## src/rtl/seq_shift_unit.sv

```systemverilog
// seq_shift_unit: multi-cycle shifter that loads an operand and then shifts or rotates it one bit per clock.
// A start/busy/done handshake sequences each operation; every output comes straight from a flop.
module seq_shift_unit #(
    parameter int WIDTH = 8,
    parameter int CNT_W = 4
) (
    input  logic             clk,
    input  logic             reset,
    input  logic             start,
    input  logic             dir,
    input  logic [1:0]       mode,
    input  logic [CNT_W-1:0] amount,
    input  logic [WIDTH-1:0] d,
    output logic [WIDTH-1:0] q,
    output logic             serial_out,
    output logic             busy,
    output logic             done
);
    typedef enum logic [1:0] {IDLE, SHIFT, DONE} state_t;
    state_t           state_q, state_d;
    logic [CNT_W-1:0] cnt_q, cnt_d;
    logic             dir_q, dir_d;
    logic [1:0]       mode_q, mode_d;
    logic [WIDTH-1:0] q_q, q_d;
    logic             so_q, so_d;
    logic             busy_q, busy_d;
    logic             done_q, done_d;
    logic             accept, shifting, rot, arith, fill_l, fill_r;
    logic [WIDTH-1:0] step_q;
    logic             step_so;
    always_ff @(posedge clk or posedge reset) begin
        if (reset) begin
            state_q <= IDLE;
            cnt_q   <= '0;
            dir_q   <= 1'b0;
            mode_q  <= 2'b00;
            q_q     <= '0;
            so_q    <= 1'b0;
            busy_q  <= 1'b0;
            done_q  <= 1'b0;
        end else begin
            state_q <= state_d;
            cnt_q   <= cnt_d;
            dir_q   <= dir_d;
            mode_q  <= mode_d;
            q_q     <= q_d;
            so_q    <= so_d;
            busy_q  <= busy_d;
            done_q  <= done_d;
        end
    end
    always_comb begin
        state_d = (state_q == IDLE)  ? (start ? ((amount != '0) ? SHIFT : DONE) : IDLE) :
                  (state_q == SHIFT) ? ((cnt_q == CNT_W'(1)) ? DONE : SHIFT) : IDLE;
    end
    // Mode 11 behaves as logical; arithmetic only differs from logical when shifting right.
    always_comb begin
        accept   = (state_q == IDLE) && start;
        shifting = (state_q == SHIFT);
        rot      = (mode_q == 2'b10);
        arith    = (mode_q == 2'b01);
        fill_l   = rot & q_q[WIDTH-1];
        fill_r   = rot ? q_q[0] : (arith & q_q[WIDTH-1]);
        step_q   = dir_q ? {fill_r, q_q[WIDTH-1:1]} : {q_q[WIDTH-2:0], fill_l};
        step_so  = dir_q ? q_q[0] : q_q[WIDTH-1];
        q_d      = accept ? d      : shifting ? step_q           : q_q;
        so_d     = accept ? 1'b0   : shifting ? step_so          : so_q;
        cnt_d    = accept ? amount : shifting ? cnt_q - CNT_W'(1) : cnt_q;
        dir_d    = accept ? dir    : dir_q;
        mode_d   = accept ? mode   : mode_q;
        busy_d   = (state_d == SHIFT);
        done_d   = (state_d == DONE);
    end
    assign q          = q_q;
    assign serial_out = so_q;
    assign busy       = busy_q;
    assign done       = done_q;
endmodule

```

## config.mk

```make
export PLATFORM = ihp-sg13g2
export DESIGN_NAME = seq_shift_unit
export DESIGN_NICKNAME = d
export VERILOG_FILES = /design/src/rtl/seq_shift_unit.sv
export SDC_FILE = /design/constraint.sdc
export NUM_CORES = 1
export LEC_CHECK = 0
export ABC_AREA = 0
export BUFFER_PORTS_ARGS = -buffer_cell sg13g2_buf_2
export CAP_MARGIN = 20
export CORE_UTILIZATION = 40
export CTS_CLUSTER_DIAMETER = 30
export CTS_CLUSTER_SIZE = 5
export DETAILED_ROUTE_END_ITERATION = 7
export SETUP_SLACK_MARGIN = 0.02
export SLEW_MARGIN = 20
export SYNTH_ARGS = -nofsm -noshare
export SYNTH_HDL_FRONTEND = slang
export SYNTH_SLANG_ARGS = --single-unit
```

## constraint.sdc

```tcl
create_clock -name clk -period 2.1 [get_ports clk]
set_clock_uncertainty 0.1 [all_clocks]
set_input_delay 0.105 -clock clk [delete_from_list [all_inputs] [get_ports clk]]
set_output_delay 0.105 -clock clk [all_outputs]
set_load 0.02 [all_outputs]
```

### After elaboration in Yosys (flattened, before gate mapping)

Index checks and enable logic that the tools add are counted.

* register bits: 20
* input bits: 18

* $add $sub $neg: 1
* eq/ne operators: 6
* mux-type cells: 14
* bitwise gates (word level): 2
* reductions and logical operators: 4

Operator list (number)
* two-way mux 8 bit: 3
* two-way mux 2 bit: 5
* two-way mux 4 bit: 2
* equality test 2 x 1 -> 1 bit, second input constant: 3
* equality test 2 bit, second input constant: 2
* equality test 4 x 1 -> 1 bit, second input constant: 1
* two-way mux 1 bit: 4
* nonzero test 4 bit: 1
* subtractor 4 x 1 -> 4 bit, second input constant: 1
* AND 1 bit: 2
* zero test 2 bit: 1
* nonzero test 2 bit: 1
* logical AND 1 bit: 1

### Logic depth before layout (Yosys ltp)

Gate-level depths: netlist of the first run.

* depth in word-level cells: 6
* gate-level depth with buffers: 6

### Worst setup path before layout of the first run

OpenSTA, ideal clock, no wires.

* kind: register to register
* from: register state_q[0]
* to: register q_q[1], in the netlist q[1]
* library setup time: 122 ps
* arrival time: 940 ps
* data required time: 1878 ps
* path slack: 938 ps
* cell stages (with the launch flop): 7
* clock period less this slack: 1162 ps
* cell sequence: dfrbpq_1 -> buf_8 -> nand2b_2 -> nor2_2 -> buf_8 -> mux2_1 -> mux2_1

* word-level cells in the longest chain between the ends: 3
* elaborated cells on any way between the ends: 5
* those cells by class: eq/ne: 1; mux: 1; reduce/logical: 3

Ends and longest elaborated chain
* from (decl): RTL line 20 `state_t state_q, state_d;`
* from (signal assigned): RTL line 42 `state_q <= state_d;`
* zero test 2 bit: RTL line 58 `accept = (state_q == IDLE) && start;`
* logical AND 1 bit: RTL line 58
* two-way mux 8 bit or nonzero test 2 bit (tied branches)
* to (signal assigned): RTL line 46 `q_q <= q_d;`
* to (decl): RTL line 24 `logic [WIDTH-1:0] q_q, q_d;`

Several ways; a longest one is shown, not always the timed one.
A chain may end at the register's enable or synchronous reset.

### Worst setup path after layout of the first run

* from: register state_q[0]
* to: register q_q[2], in the netlist q[2]

Same word-level chain as after synthesis.

==> reports/summary.log, run 1 <==
[finish] Layout Area Growth over Synthesis 17.6%
[min_path] path class of the lowest-slack min-delay path input port to flip-flop
[timing] final worst path period share 58.9%
[synth] area of the mapped netlist 0.00188 mm²
[floorplan] I/O pins 29
[placement] Post-Place Setup Slack 874 ps
[critical_path] Critical Path Most Common Cell sg13g2_mux2_1
[synth] Mean Syn Cell Area 18.2 µm²
[power] fraction of power spent switching nets 29.1%
[grt] wire length of the first global-routing pass 5650 µm
[synth] portion of the post-synthesis area used by sequential elements 47.0%
[power] total internal power 1100 µW
[grt] pin count of the biggest net entering global routing 9
[critical_path] WP data required 2080 ps
[timing] pins over their fanout limit 0
[critical_path] Slowest cell on crit path sg13g2_buf_1
[status] run status finished clean
[cts] number of buffers added to fix hold violations after cts 1
[grt] vias in the first global route 897
[cts] clk buf depth 2
[cts] TritonCTS clock tree built
[synth] number of different library cells in the post-synthesis netlist 23
[floorplan] starting utilization of the core area 42.8%
[cts] post-CTS setup buffers 0
[floorplan] die span in x 103 µm
[cts] root buffer selected by CTS sg13g2_buf_2
[cts] clock slew at reported path FFs 60 ps
[timing] Slew Viols, Final 0
[floorplan] Tap Count 0
[finish] layout filler cell count 246
[cts] Clock Sink Count 18
[route] vias per cell 5.89
[timing] final hold viol count 0
[synth] Area contributors post-synth sg13g2_dfrbpq_1 47%, sg13g2_mux2_1 15%, sg13g2_mux2_2 6.4%
[critical_path] Crit Path Class flip-flop to flip-flop
[finish] Ant. Diodes 0
[synth] proportion of netlist area held by the largest area contributor 47.0%
[critical_path] arrival time of the worst setup path 1210 ps
[critical_path] buffers and inverters on the worst path 1
[placement] I/O Buffers 28
[critical_path] Setup crit end kind flip-flop
[route] wire length per cell after detailed routing 24.5 µm
[power] highest ir drop seen on vdd 3300 µV
[cts] TritonCTS buffer count 5
[critical_path] kind of launch point of the worst setup path flip-flop
[timing] setup repair after global routing missed its margin no
[synth] Synth warnings 1
[finish] net total in the final layout 160
[floorplan] die height 103 µm
[grt] grt total ovfl 0
[floorplan] die outline area 0.0107 mm²
[route] first-pass iteration count of the detailed router 4
[cts] htree depth 2
[power] fraction of power consumed by the clock network 8.2%
[grt] number of antenna violations at the first check in global routing 0
[critical_path] Top Family by Delay on Critical Path simple AND/OR/NAND/NOR gates
[critical_path] series of cell instances along the critical path nand2b_2 > nor2_2 > buf_1 > mux2_1 > mux2_1
[route] vias after detailed routing 836
[timing] count of endpoints failing setup in the final report 0
[timing] post-route worst setup slack 864 ps
[route] Final Routed Wirelength 3480 µm
[critical_path] Critical Path Fanout Max 8
[finish] proportion of layout cells with a drive suffix above 1 29.6%
[power] Pwr per Cell Area 701 mW/mm²
[critical_path] slowest cell delay on critical path 210 ps
[synth] Post-Synthesis Cells 103
[power] sequential power share 51.5%
[power] Leakage 0.149 µW
[synth] synthesis-stage register bit count 18
[timing] Least-Margin Pin Slew 287 ps
[route] number of routed nets with antenna violations 0
[grt] total track usage 4.98%
[timing] Highest Clock Rate 809 MHz
[timing] setup TNS after final layout 0 ps
[cts] count of cells resized by post-cts repair 0
[power] Psw 451 µW
[route] final routed DRC violation total 0
[power] part of the total power dissipated in combinational logic 40.3%
[floorplan] row cnt 17
[timing] shortest clock period the worst path allows after layout 1240 ps
[synth] library cell occupying the most area in the post-synthesis netlist sg13g2_dfrbpq_1
[route] iteration-0 DRC count of the detailed router 54
[synth] post-synthesis net count 121
[flow_run] max cap viols 0
[cts] clock latency reported for the late side of the worst-skew pair 190 ps
[timing] normalized max-slew margin 88.6%
[placement] Routability Congestion 0.526
[placement] detailed placement HPWL 2770 µm
[floorplan] Core Footprint 0.00438 mm²
## cell families (layout without fill, tap and decap cells)
group	Yosys count	after routing	share of synthesized area (%)
AO/OA/AOI/OAI	23	23	12.2
buffers and inverters	13	52	6.19
flip-flops	18	18	47.0
multiplexers	21	21	20.9
AND/OR/NAND/NOR	28	28	13.7
## path summary, 6_finish.rpt
| kind | end | startpoint | slack (ps) | cells after the start |
|---|---|---|---|---|
| worst min register to register | cnt_q[2] | cnt_q[2] | 220 | 2 |
| worst min-delay path | cnt_q[3] | amount[3] | 30 | 3 |
| max in group asynchronous | done | reset | 1530 | 3 |
| worst max register to register | q[2] | state_q[0] | 860 | 5 |
| worst max-delay path | q[2] | state_q[0] | 860 | 5 |
| min in group asynchronous | mode_q[1] | reset | 50 | 2 |
## registers in the layout (all words and copies together), names as in the netlist
name	flops
mode_q	2
done	1
serial_out	1
cnt_q	4
state_q	1
q	8
dir_q	1
## synth_stat cells (all sizes together)
cell / n
nor2b: 3
nor4: 2
or2: 2
inv: 8
a21oi: 9
a21o: 2
and4: 1
a22oi: 4
dfrbpq: 18
buf: 5
or4: 1
nand2: 6
o21ai: 8
nor2: 7
nand2b: 1
mux2: 21
nor3: 4
and3: 1
## power by group through the flow
stage / Sequential, µW / Clock [µW] / Combinational [µW]
6_report: 797 / 127 / 623
5_1_grt: 818 / 148 / 689
4_1_cts: 800 / 131 / 627
3_5_place_dp: 808 / 0 / 622
3_3_place_gp: 803 / 0 / 613
2_1_floorplan: 820 / 0 / 464
## final cells by class
cell class / count / area [µm²] / share of cell area, %
Sequential cell: 18 / 882 / 40.0
Multi-Input combinational cell: 72 / 878 / 39.8
Timing Repair Buffer: 37 / 347 / 15.7
Clock buffer: 5 / 45.4 / 2.06
Inverter: 8 / 43.5 / 1.97
Clock inverter: 2 / 10.9 / 0.493
## worst register-to-register path, stage delays in order, from the launching register on
cell,delay [ps]
sg13g2_dfrbpq_1,200
sg13g2_nand2b_2,130
sg13g2_nor2_2,180
sg13g2_buf_1,210
sg13g2_mux2_1,200
sg13g2_mux2_1,110
## cell usage in the layout, fill, tap and decap left out, drive strengths merged
cell type    synthesis  routed
a21o                 2       2
a21oi                9       9
a22oi                4       4
and3                 1       1
and4                 1       1
buf                  5      39
dfrbpq              18      18
dlygate4sd3          0       3
inv                  8      10
mux2                21      21
nand2                6       6
nand2b               1       1
nor2                 7       7
nor2b                3       3
nor3                 4       4
nor4                 2       2
o21ai                8       8
or2                  2       2
or4                  1       1
## stage by stage
stage	hold WS (ps)	power [µW]	utilization [%]	area (µm²)	std cells
floorplan	101	1280	-	1880	103
global placement	186	1420	48.0	2100	132
detailed placement	191	1430	48.0	2100	132
CTS	5.13	1560	49.6	2170	140
global route	17.4	1650	50.4	2210	142
finish	30.8	1550	50.4	2210	142
## routing by layer
metal   up-vias  track usage, %  wire, µm
Metal4        0               0        63
Metal1      453               -         -
Metal3       17            8.32      1670
Metal5        -               0         0
Metal2      366            12.1      1750
No activity file was read; power rests on OpenSTA's default activity.
==> inputs of run 2 (changes only) <==
==> constraint.sdc (replaced) <==
create_clock -name clk -period 1.18 [get_ports clk]
set_clock_uncertainty 0.1 [all_clocks]
set_input_delay 0.059 -clock clk [delete_from_list [all_inputs] [get_ports clk]]
set_output_delay 0.059 -clock clk [all_outputs]
set_load 0.02 [all_outputs]
==> reports/summary.log, run 2 (synthesized netlist as in run 1, its figures left out) <==
[floorplan] I/O pins 29 [unchanged]
[floorplan] Core Footprint 0.00438 mm² [unchanged]
[grt] total track usage 5.18% [was 4.98%]
[finish] Ant. Diodes 0 [unchanged]
[placement] I/O Buffers 28 [unchanged]
[critical_path] Setup crit end kind flip-flop [unchanged]
[timing] Highest Clock Rate 910 MHz [was 809 MHz]
[critical_path] Critical Path Fanout Max 7 [was 8]
[finish] layout filler cell count 259 [was 246]
[route] iteration-0 DRC count of the detailed router 66 [was 54]
[critical_path] arrival time of the worst setup path 1080 ps [was 1210 ps]
[route] Final Routed Wirelength 3820 µm [was 3480 µm]
[route] vias after detailed routing 892 [was 836]
[finish] flip-flop count of the largest register after layout 8 [unchanged]
[cts] TritonCTS clock tree built [unchanged]
[cts] Clock Sink Count 18 [unchanged]
[route] vias per cell 5.83 [was 5.89]
[min_path] path class of the lowest-slack min-delay path input port to asynchronous set/reset pin [was input port to flip-flop]
[cts] clk buf depth 2 [unchanged]
[timing] final-layout worst hold slack 21.2 ps [was 30.8 ps]
[floorplan] die height 103 µm [unchanged]
[timing] final worst path period share 93.2% [was 58.9%]
[floorplan] die span in x 103 µm [unchanged]
[timing] pins over their fanout limit 0 [unchanged]
[grt] grt total ovfl 0 [unchanged]
[finish] net total in the final layout 170 [was 160]
[timing] Least-Margin Pin Slew 327 ps [was 287 ps]
[cts] clock latency reported for the late side of the worst-skew pair 200 ps [was 190 ps]
[timing] setup TNS after final layout 0 ps [unchanged]
[grt] vias in the first global route 906 [was 897]
[grt] number of antenna violations at the first check in global routing 0 [unchanged]
[critical_path] WP data required 1160 ps [was 2080 ps]
[timing] setup repair after global routing missed its margin no [unchanged]
[route] final routed DRC violation total 0 [unchanged]
[finish] most frequent cells in the layout 36 x sg13g2_buf_2, 17 x sg13g2_dfrbpq_1, 15 x sg13g2_mux2_1, 11 x sg13g2_buf_1, 10 x sg13g2_inv_1 [was 33 x sg13g2_buf_2, 18 x sg13g2_dfrbpq_1, 15 x sg13g2_mux2_1, 10 x sg13g2_inv_1]
[flow_run] max cap viols 0 [unchanged]
[critical_path] Crit Path Class flip-flop to flip-flop [unchanged]
[finish] commonest non-fill, non-tap cell in the layout sg13g2_buf_2 [unchanged]
[placement] detailed placement HPWL 2900 µm [was 2770 µm]
[cts] clock slew at reported path FFs 70 ps [was 60 ps]
[finish] proportion of layout cells with a drive suffix above 1 30.7% [was 29.6%]
[cts] count of cells resized by post-cts repair 0 [unchanged]
[floorplan] starting utilization of the core area 42.8% [unchanged]
[floorplan] row cnt 17 [unchanged]
[route] wire length per cell after detailed routing 25.0 µm [was 24.5 µm]
[status] run status finished clean [unchanged]
[cts] htree depth 2 [unchanged]
[cts] TritonCTS buffer count 5 [unchanged]
[timing] count of endpoints failing setup in the final report 0 [unchanged]
[finish] Layout Area Growth over Synthesis 24.1% [was 17.6%]
[timing] shortest clock period the worst path allows after layout 1100 ps [was 1240 ps]
[grt] wire length of the first global-routing pass 5850 µm [was 5650 µm]
[critical_path] kind of launch point of the worst setup path flip-flop [unchanged]
[timing] final hold viol count 0 [unchanged]
[floorplan] die outline area 0.0107 mm² [unchanged]
[cts] root buffer selected by CTS sg13g2_buf_2 [unchanged]
[placement] Routability Congestion 0.511 [was 0.526]
[floorplan] Tap Count 0 [unchanged]
[timing] normalized max-slew margin 87.0% [was 88.6%]
[power] Leakage 0.142 µW [was 0.149 µW]
[power] Pwr per Cell Area 1230 mW/mm² [was 701 mW/mm²]
[power] highest ir drop seen on vdd 5780 µV [was 3300 µV]
[route] first-pass iteration count of the detailed router 4 [unchanged]
[grt] pin count of the biggest net entering global routing 9 [unchanged]
[timing] Slew Viols, Final 0 [unchanged]
[route] number of routed nets with antenna violations 0 [unchanged]
[run 2: power by group]
| group | switching [µW] | internal (µW) | total (µW) |
|---|---|---|---|
| Combinational | 519 | 667 | 1190 |
| Sequential | 189 | 1240 | 1430 |
| Clock | 145 | 98.9 | 244 |
| Total | 853 | 2010 | 2860 |
[run 2: metal layers]
layer	vias to the layer above	global-route usage (%)	wire length, µm
Metal5	-	0	0
Metal4	0	0	71
Metal3	11	8.38	1760
Metal2	406	12.9	2000
Metal1	475	-	-
[run 2: timing repair]
| action | 4_1_cts | 5_1_grt |
|---|---|---|
| setup endpoints to repair | 0 | 7 |
| hold buffers | 5 | 0 |
| setup buffers | 0 | 6 |
| hold endpoints to repair | 5 | 0 |
[run 2: layout make-up]
class	count	area [µm²]	share of cell area, %
timing repair buffer	47	459	19.7
sequential	18	884	38.0
multi-input combinational	72	878	37.7
inverter	8	43.5	1.87
clock buffer	6	52.6	2.26
clock inverter	2	10.9	0.468
[run 2: worst paths after layout]
kind,start,endpoint,slack (ps),cells after the start
min in group clk,amount[2],cnt_q[2],20,3
min reg2reg,serial_out,serial_out,230,1
max,state_q[0],q[5],80,5
max reg2reg,state_q[0],q[5],80,5
min,reset,mode_q[1],20,2
max in group asynchronous,reset,q[4],640,3
[run 2: worst max-delay path: stages (launching register included)]
cell and delay (ps):
sg13g2_dfrbpq_2 210, sg13g2_buf_1 140, sg13g2_inv_1 140, sg13g2_a21oi_2 110, sg13g2_buf_2 120, sg13g2_mux2_1 160
[run 2: through the flow]
stage                     utilization [%]  power, µW  setup WS (ps)  std cells  instance area, µm²
final                                53.1       2860           80.6        153                2330
after global routing                 53.1       3040           28.2        153                2330
after CTS                            52.0       2840           21.1        147                2280
after detailed placement             48.7       2580           42.2        134                2130
after global placement               48.7       2560           75.4        134                2130
after floorplan                         -       2290           45.2        103                1880
